<file path="config.mk">
export PLATFORM = asap7
export DESIGN_NAME = sdf_butterfly_stage
export DESIGN_NICKNAME = d
export VERILOG_FILES = /design/src/rtl/sdf_butterfly_stage_pkg.sv /design/src/rtl/sdf_butterfly_stage_twiddle_rom.sv /design/src/rtl/sdf_butterfly_stage.sv
export SDC_FILE = /design/constraint.sdc
export NUM_CORES = 1
export LEC_CHECK = 0
export ABC_AREA = 1
export BUFFER_PORTS_ARGS = -buffer_cell BUFx2_ASAP7_75t_R
export CAP_MARGIN = 20
export CELL_PAD_IN_SITES_DETAIL_PLACEMENT = 0
export CELL_PAD_IN_SITES_GLOBAL_PLACEMENT = 1
export CORE_MARGIN = 1
export CORE_UTILIZATION = 53
export CORNER = BC
export CTS_BUF_LIST = BUFx16f_ASAP7_75t_R
export DETAILED_ROUTE_END_ITERATION = 12
export MAX_ROUTING_LAYER = M5
export PLACE_DENSITY = 0.87
export SYNTH_ARGS = -nofsm -noshare
export SYNTH_HDL_FRONTEND = slang
export SYNTH_SLANG_ARGS = --single-unit
</file>
<file path="constraint.sdc">
# times in ps, capacitances in fF
create_clock -name clk -period 665 [get_ports clk]
set_input_delay 133 -clock clk [delete_from_list [all_inputs] [get_ports clk]]
set_output_delay 133 -clock clk [all_outputs]
set_load 0.5 [all_outputs]
</file>
<file path="src/rtl/sdf_butterfly_stage_pkg.sv">
// Shared FFT constants and twiddle helpers for the radix-2 single-path
// delay-feedback butterfly stage.
package sdf_butterfly_stage_pkg;

   localparam int DATA_W = 32;
   localparam int TW_W = 18;
   localparam int TW_FRAC = 16;
   localparam int TW_UNITY_INT = 65536;
   localparam logic signed [TW_W-1:0] TW_UNITY = TW_W'(TW_UNITY_INT);

   localparam real PI = 3.14159265358979323846;

   // Q2.16 quantisation with round half away from zero.
   function automatic logic signed [TW_W-1:0] q16_round(input real v);
      real s;
      int r;
      s = v * (2.0 ** TW_FRAC);
      if (s >= 0.0) r = $rtoi($floor(s + 0.5));
      else r = -$rtoi($floor(-s + 0.5));
      return TW_W'(r);
   endfunction

   function automatic logic signed [TW_W-1:0] tw_re_of(input int k, input int dlog2);
      return q16_round($cos(PI * real'(k) / real'(1 << dlog2)));
   endfunction

   function automatic logic signed [TW_W-1:0] tw_im_of(input int k, input int dlog2);
      return q16_round(-$sin(PI * real'(k) / real'(1 << dlog2)));
   endfunction

endpackage

</file>
<file path="src/rtl/sdf_butterfly_stage_twiddle_rom.sv">
// Twiddle table W(k) = exp(-j*pi*k/D) with a registered output; the
// unity select substitutes 1.0 for the sum half of each frame.
module twiddle_rom
   import sdf_butterfly_stage_pkg::*;
#(
   parameter int DLOG2 = 2
)
(
   input  logic                   clk,
   input  logic                   rstn,
   input  logic                   en,
   input  logic                   unity,
   input  logic [DLOG2-1:0]       addr,
   output logic signed [TW_W-1:0] tw_re,
   output logic signed [TW_W-1:0] tw_im
);

   localparam int D = 1 << DLOG2;

   logic signed [TW_W-1:0] tab_re [D];
   logic signed [TW_W-1:0] tab_im [D];
   logic signed [TW_W-1:0] tw_re_q, tw_re_d;
   logic signed [TW_W-1:0] tw_im_q, tw_im_d;

   // Entries are elaboration-time constants, so the table folds to logic.
   for (genvar i = 0; i < D; i++) begin : g_tab
      localparam logic signed [TW_W-1:0] ENTRY_RE = tw_re_of(i, DLOG2);
      localparam logic signed [TW_W-1:0] ENTRY_IM = tw_im_of(i, DLOG2);
      assign tab_re[i] = ENTRY_RE;
      assign tab_im[i] = ENTRY_IM;
   end

   always_comb begin
      tw_re_d = tw_re_q;
      tw_im_d = tw_im_q;
      if (en) begin
         if (unity) begin
            tw_re_d = TW_UNITY;
            tw_im_d = '0;
         end else begin
            tw_re_d = tab_re[addr];
            tw_im_d = tab_im[addr];
         end
      end
   end

   always_ff @(posedge clk or negedge rstn) begin
      if (!rstn) begin
         tw_re_q <= TW_UNITY;
         tw_im_q <= '0;
      end else begin
         tw_re_q <= tw_re_d;
         tw_im_q <= tw_im_d;
      end
   end

   assign tw_re = tw_re_q;
   assign tw_im = tw_im_q;

endmodule

</file>
<file path="src/rtl/sdf_butterfly_stage.sv">
// Radix-2 SDF butterfly stage: the first half of each frame is parked in a
// D-entry buffer, the second half emits halved sums and parks halved
// differences, which stream out with W(k) during the next frame's first half.
module sdf_butterfly_stage
   import sdf_butterfly_stage_pkg::*;
#(
   parameter int DLOG2 = 2
)
(
   input  logic                     clk,
   input  logic                     rstn,
   input  logic                     in_valid,
   input  logic signed [DATA_W-1:0] in_re,
   input  logic signed [DATA_W-1:0] in_im,
   output logic                     out_valid,
   output logic signed [DATA_W-1:0] out_re,
   output logic signed [DATA_W-1:0] out_im,
   output logic signed [TW_W-1:0]   tw_re,
   output logic signed [TW_W-1:0]   tw_im,
   output logic                     out_sof
);

   localparam int D = 1 << DLOG2;

   logic [DLOG2:0]            cnt_q, cnt_d;
   logic                      primed_q, primed_d;
   logic                      out_valid_q, out_valid_d;
   logic                      out_sof_q, out_sof_d;
   logic signed [DATA_W-1:0]  out_re_q, out_re_d;
   logic signed [DATA_W-1:0]  out_im_q, out_im_d;

   logic signed [DATA_W-1:0]  buf_re_q [D];
   logic signed [DATA_W-1:0]  buf_im_q [D];
   logic                      buf_we;
   logic signed [DATA_W-1:0]  buf_wr_re, buf_wr_im;

   logic                      phase;
   logic [DLOG2-1:0]          k;
   logic signed [DATA_W-1:0]  y_re, y_im;
   logic signed [DATA_W:0]    sum_re, sum_im, diff_re, diff_im;
   logic                      tw_en;

   // One extra bit of headroom makes the halved sum/difference exact in 32 bits.
   always_comb begin
      phase   = cnt_q[DLOG2];
      k       = cnt_q[DLOG2-1:0];
      y_re    = buf_re_q[k];
      y_im    = buf_im_q[k];
      sum_re  = {y_re[DATA_W-1], y_re} + {in_re[DATA_W-1], in_re};
      sum_im  = {y_im[DATA_W-1], y_im} + {in_im[DATA_W-1], in_im};
      diff_re = {y_re[DATA_W-1], y_re} - {in_re[DATA_W-1], in_re};
      diff_im = {y_im[DATA_W-1], y_im} - {in_im[DATA_W-1], in_im};

      cnt_d       = cnt_q;
      primed_d    = primed_q;
      out_valid_d = 1'b0;
      out_sof_d   = 1'b0;
      out_re_d    = out_re_q;
      out_im_d    = out_im_q;
      buf_we      = 1'b0;
      buf_wr_re   = in_re;
      buf_wr_im   = in_im;

      if (in_valid) begin
         cnt_d  = cnt_q + 1'b1;
         buf_we = 1'b1;
         if (!phase) begin
            out_valid_d = primed_q;
            if (primed_q) begin
               out_re_d = y_re;
               out_im_d = y_im;
            end
         end else begin
            primed_d    = 1'b1;
            out_valid_d = 1'b1;
            out_sof_d   = (k == '0);
            out_re_d    = DATA_W'(sum_re >>> 1);
            out_im_d    = DATA_W'(sum_im >>> 1);
            buf_wr_re   = DATA_W'(diff_re >>> 1);
            buf_wr_im   = DATA_W'(diff_im >>> 1);
         end
      end

      tw_en = out_valid_d;
   end

   always_ff @(posedge clk or negedge rstn) begin
      if (!rstn) begin
         cnt_q       <= '0;
         primed_q    <= 1'b0;
         out_valid_q <= 1'b0;
         out_sof_q   <= 1'b0;
         out_re_q    <= '0;
         out_im_q    <= '0;
      end else begin
         cnt_q       <= cnt_d;
         primed_q    <= primed_d;
         out_valid_q <= out_valid_d;
         out_sof_q   <= out_sof_d;
         out_re_q    <= out_re_d;
         out_im_q    <= out_im_d;
      end
   end

   // Stale buffer contents after reset are hidden by primed_q.
   always_ff @(posedge clk) begin
      if (buf_we) begin
         buf_re_q[k] <= buf_wr_re;
         buf_im_q[k] <= buf_wr_im;
      end
   end

   twiddle_rom #(
      .DLOG2 (DLOG2)
   ) u_twiddle_rom (
      .clk   (clk),
      .rstn  (rstn),
      .en    (tw_en),
      .unity (phase),
      .addr  (k),
      .tw_re (tw_re),
      .tw_im (tw_im)
   );

   assign out_valid = out_valid_q;
   assign out_sof   = out_sof_q;
   assign out_re    = out_re_q;
   assign out_im    = out_im_q;

endmodule

</file>
After elaboration in Yosys (flattened, before gate mapping)
Memory sizes are Yosys's and may differ from the RTL's.
Cells that the tools add are included.
Widths: inputs -> output; s select.
{ "classes": {"addsub": 5, "n_mul": 0, "div": 0, "order_cmp": 1, "n_eq_ne": 0, "shift": 0, "mux": 23, "bitwise": 1, "reduce_logical": 3} }
{ "op_table": {"columns": ["operator", "count"], "rows": [
  ["$mux 32", 8],
  ["$mux 18", 6],
  ["$bmux 18 s2", 2],
  ["$add 32x32->33", 2],
  ["$sub 32x32->33", 2],
  ["$mux 1", 7],
  ["$add 3x1->3 const B", 1],
  ["$ge 3x3->1 const B", 1],
  ["$not 2->3", 1],
  ["$logic_not 2->1", 1],
  ["$reduce_and 2->1", 1],
  ["$reduce_bool 2->1", 1]
]} }
{ "word_totals": {"regBits": 106, "latch_bits": 0, "ramBits": 256, "mem_bits_ro": 0, "wordCells": 43, "n_memories": 2} }
{ "memory_table": {"columns": ["memory", "depth", "word_bits", "read_ports", "rd_ports_with_merged_regs", "wr", "line_no", "rtl"], "rows": [
  ["buf_im_q", 4, 32, 1, 0, 1, "sdf_butterfly_stage.sv:33", "logic signed [DATA_W-1:0] buf_im_q [D];"],
  ["buf_re_q", 4, 32, 1, 0, 1, "sdf_butterfly_stage.sv:32", "logic signed [DATA_W-1:0] buf_re_q [D];"]
]} }

Logic depth before layout (Yosys ltp)
Gate-level depths: netlist (run 1).
{ "depth": {"ltp_word": 5, "mapped_depth": 21, "ltp_nobuf": 19} }

Modules after synthesis
A second synthesis (run 1) with hierarchy kept.
{ "unflattened": {"hier_cells": 3550, "hier_area_um2": 410.471} }
{ "by_module_without_submodules": {"columns": ["module", "instances", "cells_per_inst", "area_per_inst_um2", "seq_area_each_um2"], "rows": [
  ["sdf_butterfly_stage", 1, 3490, 404.143, 101.185],
  ["twiddle_rom", 1, 60, 6.328, 1.895]
]} }

Worst setup path after synthesis (run 1)
OpenSTA, ideal clock, no wires.
{ "synth_timing": {"path_type": "input to register", "start": "input port in_re[5]", "end": "memory buf_re_q[1][30]", "setup_time_ps": 15.1, "t_arrival_ps": 404.6, "required_ps": 649.9, "setup_slack_ps": 245.3, "stages": 16, "n_path_buf": 1, "path_cell_list": "BUFx2 INVx1 NAND3x1 NAND2x2 NAND2x1 NOR2x1 NAND2x1 AOI21x1 OAI21x1 NAND2x2 AOI21x1 FAx1 NOR2x1 AO21x1 NAND2x1 OA21x2"} }
{ "synth_via": {"elab_chain_cells": 3} }
{ "synth_lines": {"columns": ["item", "line_no", "rtl"], "rows": [
  ["start, declared", "sdf_butterfly_stage.sv:13", "input logic signed [DATA_W-1:0] in_re,"],
  ["$sub 32x32->33", "sdf_butterfly_stage.sv:51", "diff_re = {y_re[DATA_W-1], y_re} - {in_re[DATA_W-1], in_re};"],
  ["$mux 32", "sdf_butterfly_stage.sv:67", "if (!phase) begin"],
  ["$mux 32", "sdf_butterfly_stage.sv:64", "if (in_valid) begin"],
  ["end, declared", "sdf_butterfly_stage.sv:32", null]
]} }
No other way between the ends.

Worst setup path after layout (run 1)
{ "layout_timing": {"start": "register cnt_q[1]", "end": "memory buf_re_q[0][30]"} }
{ "layout_via": {"elab_chain_cells": 4} }
{ "layout_lines": {"columns": ["item", "line_no", "rtl"], "rows": [
  ["start, declared", "sdf_butterfly_stage.sv:25", "logic [DLOG2:0] cnt_q, cnt_d;"],
  ["start signal, assigned", "sdf_butterfly_stage.sv:96", "cnt_q <= cnt_d;"],
  ["$mem_v2 4x32", null, null],
  ["$sub 32x32->33", "sdf_butterfly_stage.sv:51", null],
  ["$mux 32", "sdf_butterfly_stage.sv:67", null],
  ["$mux 32", "sdf_butterfly_stage.sv:64", null]
]} }
Several ways; a longest one is shown, not always the timed one.

==> flow_metrics.env, run 1 <==
export IMPL_synthDominantCellAreaShare=0.176
export IMPL_final_max_slew_viol_count=0
export IMPL_startpoint_type="flop"
export IMPL_finalSetupTns_ps=0
export IMPL_worst_slew_pin_slew_ps=270
export IMPL_synthArstFlopShare=0.227
export IMPL_cts_htree_levels=1
export IMPL_clockBufferDepth=3
export IMPL_cp_max_fo=72
export IMPL_synth_cell_types=41
export IMPL_cts_tree="done"
export IMPL_layout_drive_gt1_share=0.195
export IMPL_finalCritPeriodShare=0.836
export IMPL_hold_violations=0
export IMPL_ys_ff_latch=331
export IMPL_gp_congestion=0.735
export IMPL_max_slew_margin=0.156
export IMPL_dieWidth_um=30.3
export IMPL_dr_first_iter_drc_count=458
export IMPL_synthTopCellsByArea="DFFHQNx1 (18%), AOI21x1 (13%), OAI21x1 (10%)"
export IMPL_ys_seq_area_frac=0.243
export IMPL_post_cts_repair_setup_buffers=0
export IMPL_syn_area_um2=424
export IMPL_grt_pass1_vias=27348
export IMPL_synth_common_cells="INVx1 (534), NOR2x1 (494), AOI21x1 (470)"
export IMPL_die_y_um=30.3
export IMPL_final_nets=3863
export IMPL_vias=31798
export IMPL_crit_type="reg -> reg"
export IMPL_synth_most_common_cell="INVx1"
export IMPL_rsz0062_at_grt="no"
export IMPL_drt_pass1_iterations=5
export IMPL_final_setup_viol_count=0
export IMPL_fmax_ghz=1.80
export IMPL_hold_path_class="reg -> reg"
export IMPL_skew_ps=9.02
export IMPL_ctsResizeCount=0
export IMPL_syn_inst=3679
export IMPL_dp_hpwl_mm=8.54
export IMPL_min_period_ps=556
export IMPL_arrival_ps=609
export IMPL_insertion_delay_ps=64
export IMPL_cts_hold_buf=0
export IMPL_ios=169
export IMPL_worstPathRequired_ps=718
export IMPL_ys_warnings_count=1
export IMPL_synth_top_area_cell="DFFHQNx1"
export IMPL_drtAntennaViolNets=0
export IMPL_grt_overflow_total=0
export IMPL_cts_made_buffers=20
export IMPL_avgSynthCellArea_um2=0.115
export IMPL_clk_pin_slew_ps=14
export IMPL_totalWireLength_mm=11.1
export IMPL_antennaDiodeCount=0
export IMPL_grt_pass1_wl_mm=16.4
export IMPL_numPortBuffers=162
export IMPL_drv_cap=0
export IMPL_hold_slack_ps=38.3
export IMPL_cp_end_kind="flop"
export IMPL_start_util=0.534
export IMPL_num_rows=104
export IMPL_outcome="complete, no violations"
export IMPL_core_area_um2=793
export IMPL_cts_root_buf="BUFx16f"
export IMPL_grt_max_degree=95
export IMPL_drcViolationCount=0
export IMPL_numClockSinks=331
export IMPL_ys_flop_type="DFFHQNx1"
export IMPL_dieArea_um2=917
export IMPL_via_per_inst=7.83
export IMPL_gr_usage_all_layers=0.186
export IMPL_detail_route_wl_per_cell_um=2.73
export IMPL_area_growth_synth_to_final_pct=4.63
==> metal layers <==
metal | share of wire | global-route usage | wire length [um]
M2 | 0.39 | 0.361 | 4300
M3 | 0.46 | 0.273 | 5070
M4 | 0.14 | 0.0464 | 1530
M5 | 0.016 | 0.0153 | 173
M6 | 0 | - | 0
M7 | 0 | - | 0
==> final cells by class <==
type,count,area (um2)
Clock buffer,22,7.06
Clock inverter,14,2.13
Fill cell,4589,350
Inverter,553,24.6
Multi-Input combinational cell,2606,280
Sequential cell,331,103
Tap cell,261,7.61
Tie cell,81,3.54
Timing Repair Buffer,195,15.3
==> logic make-up (layout without fill, tap and decap cells) <==
logic type / Yosys count / after routing / synth area share
fa+ha+maj: 27 / 27 / 0.00974
buf+inv: 740 / 784 / 0.0964
xor+xnor: 95 / 95 / 0.0361
compound gates: 1310 / 1310 / 0.350
other cells: 2 / 81 / 0.000206
simple gates: 1174 / 1174 / 0.264
flops: 331 / 331 / 0.243
==> metrics by stage <==
stage	instances	util	cell area (um2)	setup slack, ps
2_1_floorplan	3758	-	427	245
3_3_place_gp	4027	0.548	434	132
3_5_place_dp	4027	0.548	434	130
4_1_cts	4063	0.559	443	136
5_1_grt	4063	0.559	443	97.7
6_report	4063	0.559	443	109
==> registers in the layout, summed over array words and instances, names as in the netlist <==
signal,cells
buf_im_q,128
buf_re_q,128
cnt_q,3
out_im,32
out_re,32
out_sof,1
out_valid,1
primed_q,1
u_twiddle_rom.tw_im,1
u_twiddle_rom.tw_re,4
==> path summary, 6_finish.rpt <==
| kind | slack (ps) | startpoint | depth (start not counted) | to |
|---|---|---|---|---|
| min reg2reg | 38 | out_re[23] | 1 | out_re[23] |
| min | 38 | out_re[23] | 1 | out_re[23] |
| max in group asynchronous | 439 | rstn | 2 | u_twiddle_rom.tw_re[16] |
| max | 109 | cnt_q[1] | 17 | buf_re_q[0][30] |
| min in group asynchronous | 86 | rstn | 1 | out_im[4] |
| max reg2reg | 109 | cnt_q[1] | 17 | buf_re_q[0][30] |
==> cell usage in the layout, fill, tap and decap left out, types with 27 or more instances in the layout <==
cell	count
INVx1	533
NOR2x1	489
AOI21x1	470
NAND2x1	431
OAI21x1	376
DFFHQNx1	256
OA21x2	211
BUFx2	162
AO21x1	138
AND2x2	89
XOR2x2	88
DFFASRHQNx1	75
TIEHIx1	75
NAND3x1	59
OAI22x1	50
NAND2x2	41
AOI22x1	27
==> critical path: stages, from the launching register on <==
cell	delay [ps]
DFFASRHQNx1	53
BUFx6f	51
NAND2x2	84
OAI22x1	44
NOR2x2	20
XOR2x2	40
NOR2x2	18
NAND2x2	18
NOR2x1	9
AND2x2	16
OAI21x1	8
NAND2x2	12
AOI21x1	16
FAx1	34
NOR2x1	13
AO21x1	28
NAND2x1	12
OA21x2	19
Power of run 1 is left out: the tool's default activity adds up to more than one toggle a clock period on the data nets, which glitch-free logic cannot reach.
==> run 2: changes to the inputs <==
CORE_UTILIZATION = 45   (was 53)
PLACE_DENSITY = 0.78   (was 0.87)
clock period = 460 ps   (was 665 ps; I/O delays follow)
==> run 2 against run 1 <==
Die area up 17%. Worst hold slack worse by 0.25 ps. Via count about the same. Register-to-register slack worse by 94 ps. Cell count grew 2.0%. Sequential share of layout area decreased by 0.38 points. Clock-buffer cell count is 1 higher. Maximum frequency is 25% higher. Critical path depth is 1 higher. Critical path type unchanged.
==> flow_metrics.env, run 2 (synthesized netlist as in run 1, its figures left out) <==
export IMPL_outcome="complete, no violations"
export IMPL_antennaDiodeCount=0
export IMPL_final_cell_mix="INVx1 (531), NOR2x1 (488), AOI21x1 (470), NAND2x1 (431), OAI21x1 (376)"
export IMPL_final_setup_viol_count=0
export IMPL_wl_m2_mm=4.67
export IMPL_crit_type="reg -> reg"
export IMPL_max_slew_margin=0.512
export IMPL_totalWireLength_mm=11.2
export IMPL_min_period_ps=446
export IMPL_grt_overflow_total=0
export IMPL_via_per_inst=7.68
export IMPL_finalSetupTns_ps=0
export IMPL_post_cts_repair_setup_buffers=0
export IMPL_grt_pass1_vias=27463
export IMPL_rsz0062_at_grt="yes"
export IMPL_drtAntennaViolNets=0
export IMPL_hold_slack_ps=38.0
export IMPL_ctsResizeCount=0
export IMPL_clockBufferDepth=3
export IMPL_grt_max_degree=74
export IMPL_numClockSinks=331
export IMPL_drt_pass1_iterations=4
export IMPL_worstPathRequired_ps=510
export IMPL_gp_congestion=0.732
export IMPL_final_max_slew_viol_count=0
export IMPL_dieWidth_um=32.7
export IMPL_skew_ps=8.80
export IMPL_numPortBuffers=162
export IMPL_hold_violations=0
export IMPL_layout_commonest_cell="INVx1"
export IMPL_dr_first_iter_drc_count=438
export IMPL_grt_pass1_wl_mm=16.5
export IMPL_dieArea_um2=1070
export IMPL_cts_made_buffers=20
export IMPL_cp_end_kind="flop"
export IMPL_core_area_um2=934
export IMPL_drv_cap=0
export IMPL_reg_largest_list="buf_im_q (128), buf_re_q (128)"
export IMPL_clk_pin_slew_ps=13
export IMPL_detail_route_wl_per_cell_um=2.71
export IMPL_wl_m3_mm=5.22
export IMPL_ios=169
export IMPL_arrival_ps=496
export IMPL_layout_drive_gt1_share=0.208
export IMPL_cp_max_fo=17
export IMPL_cts_root_buf="BUFx16f"
export IMPL_cts_hold_buf=0
export IMPL_area_growth_synth_to_final_pct=6.39
export IMPL_finalCritPeriodShare=0.968
export IMPL_cts_tree="done"
export IMPL_final_nets=3924
export IMPL_insertion_delay_ps=64
export IMPL_dp_hpwl_mm=9.10
export IMPL_vias=31822
export IMPL_start_util=0.454
export IMPL_cts_htree_levels=1
export IMPL_wl_m4_mm=1.11
export IMPL_worst_slew_pin_slew_ps=156
export IMPL_routed_top_layer="M5"
export IMPL_drcViolationCount=0
export IMPL_die_y_um=32.7
export IMPL_hold_path_class="reg -> reg"
export IMPL_fmax_ghz=2.24
export IMPL_gr_usage_all_layers=0.161
export IMPL_num_rows=113
export IMPL_startpoint_type="flop"
## run 2: layout make-up
cell class,count,area (um2)
clock buffer,23,7.38
clock inverter,13,2.20
fill,5111,483
inverter,553,24.6
multi-input combinational,2606,280
sequential,331,103
tap,283,8.25
tie,81,3.54
timing repair buffer,256,21.6
## run 2: worst paths after layout
path	start	endpoint	slack, ps	cells past startpoint
worst max-delay path	cnt_q[0]	buf_re_q[0][30]	14	18
worst min-delay path	out_im[24]	out_im[24]	38	1
worst max register to register	cnt_q[0]	buf_re_q[0][30]	14	18
worst min register to register	out_im[24]	out_im[24]	38	1
max in group asynchronous	rstn	out_re[11]	329	2
min in group asynchronous	rstn	out_im[2]	48	1
## run 2: through the flow
step,cells,util,setup WS (ps),area [um2]
finish,4146,0.483,14.5,451
global route,4146,0.483,-0.122,451
CTS,4146,0.482,15.4,451
detailed placement,4110,0.472,15.5,441
global placement,4110,0.472,17.7,441
floorplan,3758,-,67.0,427
## run 2: layer usage
metal  vias up  track usage
M1       12080            -
M2       17905        0.315
M3        1650        0.242
M4         187       0.0276
M5           0       0.0172
M6           0            -
M7           -            -
## run 2: worst max-delay path, cell delays in order, from the launching register on
cell	delay [ps]
DFFASRHQNx1	57
BUFx6f	26
NOR2x1	21
BUFx4f	25
AOI22x1	23
NAND2x2	18
XOR2x2	37
NOR2x1	20
NAND2x1	18
NOR2x1	16
AND2x2	19
OAI21x1	7
NAND2x2	10
AOI21x1	14
FAx1	35
NOR2x1	13
AO21x1	28
NAND2x1	11
OA21x2	18
Power of run 2 is left out for the same reason.
